===== src/rtl/mc_datapath_regs.sv =====
// Multi-cycle datapath register bank: PC, IR, MDR, operand latches, ALUOut,
// sticky ecall halt flag and retired/cycle counters.
module mc_datapath_regs (
    input  logic        reset,
    input  logic        clk,
    input  logic        PCWrite,
    input  logic        PCWriteNotCond,
    input  logic        PCSource,
    input  logic        IRWrite,
    input  logic        IorD,
    input  logic        mem_read,
    input  logic        mem_write,
    input  logic        is_ecall,
    input  logic [31:0] alu_result,
    input  logic        alu_bcond,
    input  logic [31:0] target_addr,
    input  logic [31:0] mem_dout,
    input  logic [31:0] rs1_dout,
    input  logic [31:0] rs2_dout,
    input  logic [31:0] x17_value,
    output logic [31:0] current_pc,
    output logic [31:0] inst_pc,
    output logic [31:0] inst,
    output logic [31:0] mdr,
    output logic [31:0] a_reg,
    output logic [31:0] b_reg,
    output logic [31:0] alu_out,
    output logic [31:0] mem_addr,
    output logic        is_halted,
    output logic [31:0] retired_count,
    output logic [31:0] cycle_count
);

    logic [31:0] pc_q, pc_d;
    logic [31:0] inst_pc_q, inst_pc_d;
    logic [31:0] inst_q, inst_d;
    logic [31:0] mdr_q, mdr_d;
    logic [31:0] a_q, a_d;
    logic [31:0] b_q, b_d;
    logic [31:0] alu_out_q, alu_out_d;
    logic        halted_q, halted_d;
    logic [31:0] retired_q, retired_d;
    logic [31:0] cycle_q, cycle_d;

    logic        pc_en;
    logic [31:0] next_pc;
    logic        run;
    logic        halt_req;
    logic        unused_mem_write;

    assign unused_mem_write = mem_write;

    assign pc_en    = PCWrite | (~PCWriteNotCond & alu_bcond);
    assign next_pc  = PCSource ? target_addr : alu_result;
    assign run      = ~halted_q;
    assign halt_req = is_ecall & ~IRWrite & (x17_value == 32'd10);

    always_comb begin
        pc_d      = pc_q;
        inst_pc_d = inst_pc_q;
        inst_d    = inst_q;
        mdr_d     = mdr_q;
        a_d       = a_q;
        b_d       = b_q;
        alu_out_d = alu_out_q;
        halted_d  = halted_q | halt_req;
        retired_d = retired_q;
        cycle_d   = cycle_q;
        if (run) begin
            if (pc_en) pc_d = next_pc;
            // inst_pc takes the pre-update PC even when the PC also moves this edge
            if (IRWrite) begin
                inst_d    = mem_dout;
                inst_pc_d = pc_q;
                retired_d = retired_q + 32'd1;
            end
            if (mem_read && IorD) mdr_d = mem_dout;
            a_d       = rs1_dout;
            b_d       = rs2_dout;
            alu_out_d = alu_result;
            cycle_d   = cycle_q + 32'd1;
        end
    end

    always_ff @(posedge clk) begin
        if (reset) begin
            pc_q      <= 32'd0;
            inst_pc_q <= 32'd0;
            inst_q    <= 32'd0;
            mdr_q     <= 32'd0;
            a_q       <= 32'd0;
            b_q       <= 32'd0;
            alu_out_q <= 32'd0;
            halted_q  <= 1'b0;
            retired_q <= 32'd0;
            cycle_q   <= 32'd0;
        end else begin
            pc_q      <= pc_d;
            inst_pc_q <= inst_pc_d;
            inst_q    <= inst_d;
            mdr_q     <= mdr_d;
            a_q       <= a_d;
            b_q       <= b_d;
            alu_out_q <= alu_out_d;
            halted_q  <= halted_d;
            retired_q <= retired_d;
            cycle_q   <= cycle_d;
        end
    end

    assign current_pc    = pc_q;
    assign inst_pc       = inst_pc_q;
    assign inst          = inst_q;
    assign mdr           = mdr_q;
    assign a_reg         = a_q;
    assign b_reg         = b_q;
    assign alu_out       = alu_out_q;
    assign mem_addr      = IorD ? alu_out_q : pc_q;
    assign is_halted     = halted_q;
    assign retired_count = retired_q;
    assign cycle_count   = cycle_q;

endmodule


===== config.mk =====
export PLATFORM = ihp-sg13g2
export DESIGN_NAME = mc_datapath_regs
export DESIGN_NICKNAME = d
export VERILOG_FILES = /design/src/rtl/mc_datapath_regs.sv
export SDC_FILE = /design/constraint.sdc
export NUM_CORES = 1
export LEC_CHECK = 0
export ABC_AREA = 1
export BUFFER_PORTS_ARGS = -buffer_cell sg13g2_buf_4
export CAP_MARGIN = 15
export CORE_MARGIN = 17
export CORE_UTILIZATION = 35
export DETAILED_ROUTE_END_ITERATION = 16
export GPL_TIMING_DRIVEN = 0
export REMOVE_ABC_BUFFERS = 1
export SLEW_MARGIN = 15
export SYNTH_ARGS = -nofsm -noshare
export SYNTH_HDL_FRONTEND = slang
export SYNTH_SLANG_ARGS = --single-unit

===== constraint.sdc =====
create_clock -name clk -period 2.9 [get_ports clk]
set_input_delay 0.29 -clock clk [delete_from_list [all_inputs] [get_ports clk]]
set_output_delay 0.29 -clock clk [all_outputs]
set_load 0.005 [all_outputs]

==> metrics.csv, run 1 <==
metric,value,unit
intPower,0.00833,W
ys_seq_area_frac,0.599,
synth_common_cells,"dfrbpq_1 (289), o21ai_1 (289), inv_1 (250), a21oi_1 (238), nand2_1 (114)",
p_switching,0.00170,W
synth_cells,1476,
ant_nets,0,
ys_seq_elements,289,
crit-reg2reg-capture,retired_count[24],
drt_iter0_markers,582,
status,"complete, no violations",
cts.path.max_buffers,3,
p_comb_frac,0.085,
cp-end-kind,flop,
drv_fanout,0,
num-fill-cells,3712,
ios,524,
core_area,66600,um2
tap_cells,0,
gp_congestion,0.654,
clkSlewWorstSetupHoldPaths,0.03,ns
grt_pass1_wl,99800,um
wl_per_cell,28.9,um
power_density,280,nW/um2
numCtsBuffers,46,
vias,12600,
hold_violations,0,
multi_input_area,7340,um2
synthDistinctLibCells,24,
final_area,35800,um2
cp-start-kind,flop,
overflow,0,
yosys.area.top_type,dfrbpq_1,
drc,0,
drt_first_pass_iters,5,
grt_pass1_vias,12900,
htree_levels,3,
tritoncts,built,
clock_latency,0.31,ns
reg2reg_slack,0.36,ns
die_x,294,um
setup_violations,0,
max-slew-margin-rel,0.866,
whs_endpoint,alu_out[19],
regToRegStartpoint,is_halted,
cp_max_fo,8,
grt_max_degree,9,
worstSetupPathType,flop to flop,
fp-row-count,68,
max_freq,0.393,GHz
root_buffer,buf_8,
placed_cells,2338,
synth_area_leaders,"dfrbpq_1 (60%), o21ai_1 (11%), a21oi_1 (9.1%), inv_1 (5.8%), nand2_1 (3.5%)",
grtUsageTotal,0.102,
worstMarginPinSlew,0.336,ns
area_delta_synth_final,51.4,%
min_path_type,input pin to flop,
min_from,alu_result[19],
yosys_warnings,1,
final_cells,2391,
cts.sinks,289,
worstPathArrival,2.73,ns
nNetsFinal,2591,
io_buffers,522,
die_area,86300,um2
r2r_cells,17,
layout_min_cycle_time,2.54,ns
n_antenna_cell,0,
tns,0,ns
worstPathRequired,3.08,ns
wl,69200,um
finalClockSkew,0.00598,ns
vias_per_cell,5.26,
slew_violations,0,
seq_power_share,0.568,
synth-main-ff-cell,dfrbpq_1,
regArea,14200,um2
syn_area,23600,um2
max_cap_violations,0,
hold_buffers,0,
ir_worst_vdd,0.00543,V
syn_area_per_cell,16.0,um2
synth_top_area_frac,0.599,
period_share,0.877,
fp.dieH,294,um
pwr-share-clk,0.347,
place_area,33700,um2
antenna_found_initial,0,
initial_core_util,0.355,
dp_hpwl,57900,um
power_leakage,2200,nW
drive_above_1_share,0.248,
whs_path_depth,3,
swShare,0.169,
cell usage in the layout, fill, tap and decap left out, drive strengths merged:
cell | netlist | layout
nand4 | 15 | 15
nor3 | 59 | 59
nand2 | 116 | 116
tiehi | 1 | 289
nor2 | 69 | 69
o21ai | 289 | 289
nand3 | 15 | 15
nor4 | 8 | 8
nor2b | 14 | 14
and2 | 4 | 4
a21oi | 238 | 238
nand2b | 4 | 4
inv | 252 | 253
dfrbpq | 289 | 289
buf | 101 | 727
a221oi | 1 | 1
or4 | 1 | 1
metrics by stage:
| stage | util | power (W) | hold slack [ns] | setup slack [ns] |
|---|---|---|---|---|
| after floorplan | - | 0.00603 | 0.275 | -0.901 |
| after global placement | 0.489 | 0.00665 | 0.278 | -2.97 |
| after detailed placement | 0.505 | 0.00658 | 0.281 | -0.181 |
| after CTS | 0.537 | 0.0101 | 0.126 | 0.0178 |
| after global routing | 0.537 | 0.0103 | 0.120 | -0.0248 |
| final | 0.537 | 0.0100 | 0.164 | 0.356 |
final cells by class:
type / instances / share of cell area
multi-input cells: 833 / 0.205
clock inverters: 1 / 0.000152
inverters: 252 / 0.0385
clock buffers: 50 / 0.0579
repair buffers: 677 / 0.244
tie cells: 289 / 0.0586
flip-flops and latches: 289 / 0.396
layer usage:
layer / wire length, um / GRT usage
Metal2: 33200 / 0.229
Metal3: 34500 / 0.182
Metal4: 1440 / 0.0000989
Metal5: 0 / 0
cell families (layout without fill, tap and decap cells):
group,count (synthesis),count (layout),synth area share
AO/OA/AOI/OAI,528,528,0.203
buffers and inverters,353,980,0.0897
AND/OR/NAND/NOR,305,305,0.108
flip-flops,289,289,0.599
other,1,289,0.000307
how the worst max path moves through the flow:
stage / start / endpoint / slack, ns
finish: is_halted / retired_count[24] / 0.36
global route: is_halted / retired_count[24] / -0.02
CTS: is_halted / retired_count[24] / 0.02
detailed placement: is_halted / retired_count[24] / -0.18
global placement: is_halted / inst_pc[5] / -2.97
floorplan: is_halted / inst_pc[0] / -0.90
power groups by stage:
stage	clock (W)	sequential [W]	combinational, W
after detailed placement	0	0.00573	0.000850
after CTS	0.00354	0.00569	0.000854
after global routing	0.00368	0.00571	0.000936
after global placement	0	0.00572	0.000924
final	0.00348	0.00569	0.000855
after floorplan	0	0.00572	0.000309
critical path, stage by stage (launching register included):
cell and delay, ns:
dfrbpq_2 0.25, buf_2 0.16, inv_4 0.03, buf_1 0.17
buf_4 0.19, nand2_2 0.10, buf_1 0.16, buf_2 0.18
nor2_2 0.15, nand3_1 0.14, nor3_2 0.16, nand4_1 0.13
buf_2 0.12, nor3_2 0.17, inv_2 0.07, nor2_2 0.07
nand2_1 0.08, a21oi_1 0.07
repair_timing:
action,CTS,global route
setup buffers,2,1
endpoints found under the setup margin,11,16
endpoints found under the hold margin,0,0
resized for setup,2,3
pin swaps,2,1
Power figures use the tool's default switching activity.
==> inputs of run 2 (changes only) <==
--- a/config.mk
+++ b/config.mk
@@ -8,6 +8,7 @@
 export ABC_AREA = 1
 export BUFFER_PORTS_ARGS = -buffer_cell sg13g2_buf_4
 export CAP_MARGIN = 15
+export CORE_ASPECT_RATIO = 1.75
 export CORE_MARGIN = 17
 export CORE_UTILIZATION = 35
 export DETAILED_ROUTE_END_ITERATION = 16
==> run 2 against run 1 <==
Net effect: clock-buffer cell count unchanged; total power up 2.9%; sequential power barely moved; sequential cell count unchanged; core utilization rose by 0.26 points; via count shrank 1.5%; cell area grew 0.48%; sequential share of layout area decreased by 0.19 points; combinational power hardly changed; worst hold slack improved by 0.038 ns; register-to-register slack improved by 0.06 ns.
==> metrics.csv, run 2 (synthesis results as in run 1) <==
metric,value,unit,change
final_area,35900,um2,+0.48%
wl_metal3,34800,um,+0.72%
root_buffer,buf_16,,
drive_above_1_share,0.246,,-0.00241
layout_min_cycle_time,2.49,ns,-0.0562 ns
hold_buffers,0,,unchanged
hold_violations,0,,unchanged
whs_path_depth,3,,unchanged
overflow,0,,unchanged
setup_violations,0,,unchanged
tritoncts,built,,
period_share,0.858,,-0.0194
fp-row-count,90,,+32%
max_cap_violations,0,,unchanged
route.metal4.wl,848,um,-41%
vias,12400,,-1.5%
slowest_stage,buf_1,,
ios,524,,unchanged
clock_latency,0.27,ns,-0.04 ns
max_stage_delay,0.20,ns,-0.05 ns
min_path_type,input pin to flop,,
drv_fanout,0,,unchanged
final_cells,2390,,-0.042%
initial_core_util,0.355,,unchanged
max-slew-margin-rel,0.900,,+0.0345
power,0.0103,W,+2.9%
htree_levels,3,,unchanged
multi_input_area,7340,um2,unchanged
rsz0062_at_grt,no,,
final_cell_mix,"buf_4 (522), o21ai_1 (289), dfrbpq_1 (289), tiehi (289), inv_1 (251)",,
cts.sinks,289,,unchanged
numCtsBuffers,46,,unchanged
grtUsageTotal,0.104,,+0.00252
final_common_cell,buf_4,,
cts_resized,0,,-2
wl,69500,um,+0.48%
cp_max_fo,8,,unchanged
grt_pass1_vias,12900,,-0.15%
ant_nets,0,,unchanged
path_cells,buf_1 > buf_1 > inv_4 > buf_1 > nand2_2 > buf_1 > buf_1 > nor2_2 > nand2_1 > nor2b_2 > nand2_1 > nor2b_1 > nand2_1 > nor2_1 > nand2_1 > nor2b_1 > nand2_1 > nor2b_1 > nor2_1 > nor3_1,,
regArea,14200,um2,about the same
r2r_cells,20,,+3
die_x,230,um,-22%
dp_hpwl,58400,um,+0.70%
power_leakage,2170,nW,-1.3%
worstSetupPathType,flop to flop,,
io_buffers,522,,unchanged
area_delta_synth_final,52.1,%,
n_antenna_cell,0,,unchanged
place_area,33700,um2,about the same
final_util,0.540,,+0.00259
antenna_found_initial,0,,unchanged
slew_violations,0,,unchanged
postCtsSetupBuffers,0,,-2
tns,0,ns,unchanged
tap_cells,0,,unchanged
drt_first_pass_iters,5,,unchanged
drt_iter0_markers,641,,+10%
cts.path.max_buffers,3,,unchanged
max_freq,0.402,GHz,+2.3%
gp_congestion,0.646,,-1.2%
cp-end-kind,flop,,
die_area,87000,um2,+0.80%
fp.dieH,378,um,+29%
ir_worst_vdd,0.00602,V,+11%
vias_per_cell,5.18,,-1.4%
status,"complete, no violations",,
nNetsFinal,2590,,-0.039%
worstMarginPinSlew,0.250,ns,-0.0865 ns
grt_pass1_wl,102000,um,+2.5%
grt_max_degree,9,,unchanged
cp-start-kind,flop,,
worstPathArrival,2.63,ns,-0.10 ns
clkSlewWorstSetupHoldPaths,0.03,ns,about the same
core_area,66600,um2,unchanged
power_density,287,nW/um2,+2.4%
worstPathRequired,3.04,ns,-0.04 ns
detail_route.wirelength.metal2,33900,um,+2.0%
placed_cells,2339,,+0.043%
finalClockSkew,0.00434,ns,-0.00164 ns
wl_per_cell,29.1,um,+0.52%
num-fill-cells,3792,,+2.2%
drc,0,,unchanged
run 2: where the power goes:
group	total [W]	internal [W]	switching [W]
Combinational	0.000857	0.000439	0.000418
Sequential	0.00569	0.00562	0.0000766
Clock	0.00377	0.00251	0.00126
Total	0.0103	0.00856	0.00176
run 2: metal layers:
| metal | part of all wire | GRT usage | up-vias |
|---|---|---|---|
| Metal3 | 0.50 | 0.182 | 137 |
| Metal4 | 0.012 | 0.000899 | 0 |
| Metal5 | 0 | 0 | - |
| Metal1 | - | - | 6633 |
| Metal2 | 0.49 | 0.240 | 5617 |
run 2: worst paths after layout:
kind                 start                end  slack (ns)
max reg2reg      is_halted  retired_count[12]        0.41
min          alu_result[1]         alu_out[1]        0.20
min reg2reg       inst[30]           inst[30]        0.29
max              is_halted  retired_count[12]        0.41
run 2: area by class of cell:
type	count	area share
clock buffers	50	0.0631
clock inverters	1	0.000151
inverters	252	0.0384
tie cells	289	0.0584
repair buffers	676	0.242
multi-input cells	833	0.204
flip-flops and latches	289	0.394
run 2: worst max-delay path: cells and delay by family (launching register included):
| family | cells | cell delay (ns) |
|---|---|---|
| AND/OR/NAND/NOR | 14 | 1.28 |
| buffers and inverters | 6 | 0.89 |
| flip-flops | 1 | 0.17 |
run 2: metrics by stage:
stage	hold slack [ns]	setup slack, ns
6_report	0.202	0.412
5_1_grt	0.163	0.00659
3_3_place_gp	0.280	-2.65
4_1_cts	0.161	0.315
3_5_place_dp	0.282	0.352
2_1_floorplan	0.275	-0.901
==> inputs of run 3 (changes only) <==
--- a/config.mk
+++ b/config.mk
@@ -6,13 +6,16 @@
 export NUM_CORES = 1
 export LEC_CHECK = 0
 export ABC_AREA = 1
-export BUFFER_PORTS_ARGS = -buffer_cell sg13g2_buf_4
-export CAP_MARGIN = 15
+export BUFFER_PORTS_ARGS = -buffer_cell sg13g2_buf_2
+export CAP_MARGIN = 30
+export CELL_PAD_IN_SITES_DETAIL_PLACEMENT = 0
+export CELL_PAD_IN_SITES_GLOBAL_PLACEMENT = 1
 export CORE_ASPECT_RATIO = 1.75
 export CORE_MARGIN = 17
 export CORE_UTILIZATION = 35
 export DETAILED_ROUTE_END_ITERATION = 16
 export GPL_TIMING_DRIVEN = 0
+export PLACE_DENSITY_LB_ADDON = 0.1
 export REMOVE_ABC_BUFFERS = 1
 export SLEW_MARGIN = 15
 export SYNTH_ARGS = -nofsm -noshare
==> run 3 against run 2 <==
Net effect: clock skew hardly changed; register-to-register slack worse by 0.03 ns; clock power about the same; critical path depth is 4 lower; combinational power decreased by 20%; total power shrank 1.8%; critical path type unchanged; largest cell class unchanged; largest power group unchanged.
==> metrics.csv, run 3 (synthesis results as in run 1) <==
metric,value,unit,change
power_density,306,nW/um2,+6.6%
grtUsageTotal,0.0996,,-0.00477
cp_max_fo,8,,unchanged
p_switching,0.00173,W,-1.7%
n_antenna_cell,0,,unchanged
drv_fanout,0,,unchanged
max_stage_delay,0.30,ns,+0.10 ns
startpoint,is_halted,,
worstPathArrival,2.66,ns,+0.03 ns
place_ws,-0.291,ns,-0.644 ns
fp-row-count,90,,unchanged
overflow,0,,unchanged
max_cap_violations,0,,unchanged
finalWorstSetupSlack,0.383,ns,-0.0296 ns
status,"complete, no violations",,
min_from,alu_result[18],,
drc,0,,unchanged
path_cells,buf_4 > inv_4 > buf_2 > nand2_2 > buf_1 > buf_1 > buf_2 > nor2_2 > nand3_1 > nor3_2 > nand4_1 > nor3_2 > inv_2 > nor2_2 > nand2_1 > a21oi_1,,
initial_core_util,0.355,,unchanged
fp.dieH,378,um,unchanged
drt_iter0_markers,445,,-31%
ir_worst_vdd,0.00530,V,-12%
layout_min_cycle_time,2.52,ns,+0.0296 ns
detail_route.wirelength.metal2,30500,um,-10%
final_util,0.497,,-0.0423
finalClockSkew,0.00469,ns,+0.000346 ns
ios,524,,unchanged
wl_metal3,35600,um,+2.5%
grt_pass1_wl,98200,um,-4.0%
drive_above_1_share,0.248,,+0.00209
pwr-share-clk,0.372,,+0.007
io_buffers,522,,unchanged
final_cell_mix,"buf_2 (525), o21ai_1 (289), dfrbpq_1 (289), tiehi (289), inv_1 (251)",,
core_area,66600,um2,unchanged
rsz0062_at_grt,no,,
vias_per_cell,5.09,,-1.8%
root_buffer,buf_16,,
grt_pass1_vias,12900,,+0.42%
gp_congestion,0.627,,-3.0%
worstSetupPathType,flop to flop,,
final_common_cell,buf_2,,
setup_violations,0,,unchanged
cp-start-kind,flop,,
clock_latency,0.27,ns,about the same
route.metal4.wl,477,um,-44%
cp-end-kind,flop,,
vias,12200,,-1.8%
cts.sinks,289,,unchanged
tritoncts,built,,
numCtsBuffers,46,,unchanged
slowest_stage,dfrbpq_1,,
num-fill-cells,4046,,+6.7%
slew_violations,0,,unchanged
nNetsFinal,2590,,unchanged
wl_per_cell,27.9,um,-4.1%
antenna_found_initial,0,,unchanged
wl,66600,um,-4.1%
area_delta_synth_final,40.2,%,
regToRegStartpoint,is_halted,,
power_leakage,2260,nW,+4.0%
seq_power_share,0.561,,+0.009
swShare,0.170,,+0.000177
worstMarginPinSlew,0.260,ns,+0.00989 ns
ant_nets,0,,unchanged
max_freq,0.397,GHz,-1.2%
regArea,14200,um2,unchanged
period_share,0.868,,+0.0102
worstPathRequired,3.04,ns,about the same
multi_input_area,7350,um2,+0.15%
die_area,87000,um2,unchanged
htree_levels,3,,unchanged
hold_buffers,0,,unchanged
die_x,230,um,unchanged
tap_cells,0,,unchanged
cts.path.max_buffers,3,,unchanged
intPower,0.00841,W,-1.8%
drt_first_pass_iters,5,,unchanged
hold_violations,0,,unchanged
dp_hpwl,55100,um,-5.5%
grt_max_degree,9,,unchanged
min_path_type,input pin to flop,,
max-slew-margin-rel,0.896,,-0.00394
clkSlewWorstSetupHoldPaths,0.03,ns,about the same
p_comb_frac,0.068,,-0.015
run 3: cell types whose count changed in the layout (fill, tap and decap cells not counted):
cell	before	now
nor4_2	0	1
buf_2	0	525
buf_1	154	150
buf_4	522	1
nor4_1	8	7
run 3: per-layer routing:
layer / share of wire / track usage / vias to the layer above
Metal1: - / - / 6622
Metal2: 0.46 / 0.212 / 5443
Metal4: 0.0072 / 0 / 4
Metal5: 0.00066 / 0 / -
Metal3: 0.53 / 0.188 / 95
run 3: area by class of cell:
| class | instances | area share |
|---|---|---|
| sequential | 289 | 0.427 |
| tie | 289 | 0.0633 |
| multi-input combinational | 833 | 0.222 |
| clock inverter | 1 | 0.000164 |
| inverter | 252 | 0.0416 |
| clock buffer | 50 | 0.0685 |
| timing repair buffer | 676 | 0.177 |
run 3: timing repair:
| item | in CTS | in global routing |
|---|---|---|
| setup buffers | 2 | 0 |
| resized for setup | 3 | 2 |
| pin swaps | 1 | 1 |
| endpoints found under the setup margin | 14 | 10 |
run 3: final timing paths:
| path | end | slack, ns | cells after the start |
|---|---|---|---|
| setup / recovery | retired_count[24] | 0.38 | 16 |
| hold / removal | alu_out[18] | 0.21 | 3 |
| setup reg to reg | retired_count[24] | 0.38 | 16 |
| hold reg to reg | inst[8] | 0.28 | 2 |
run 3: stage by stage:
step	total power [W]	TNS [ns]	hold WS (ns)	std cells	area, um2
after floorplan	0.00603	-81.17	0.275	1663	25000
after global placement	0.00648	-693.43	0.276	2185	29700
after detailed placement	0.00641	-1.88	0.278	2339	30800
after CTS	0.0102	0	0.161	2391	33100
after global routing	0.0105	0	0.167	2390	33100
final	0.0101	0	0.208	2390	33100
run 3: critical path: cells and delay by family, from the launching register on:
kind	cells	cell delay, ns
compound gates	1	0.08
simple gates	8	1.08
flops	1	0.30
buf+inv	7	0.90
run 3: power groups by stage:
| stage | clock, W | sequential [W] | combinational (W) |
|---|---|---|---|
| after global routing | 0.00398 | 0.00570 | 0.000772 |
| after CTS | 0.00383 | 0.00569 | 0.000688 |
| after floorplan | 0 | 0.00572 | 0.000309 |
| after global placement | 0 | 0.00572 | 0.000767 |
| after detailed placement | 0 | 0.00573 | 0.000686 |
| final | 0.00377 | 0.00569 | 0.000686 |
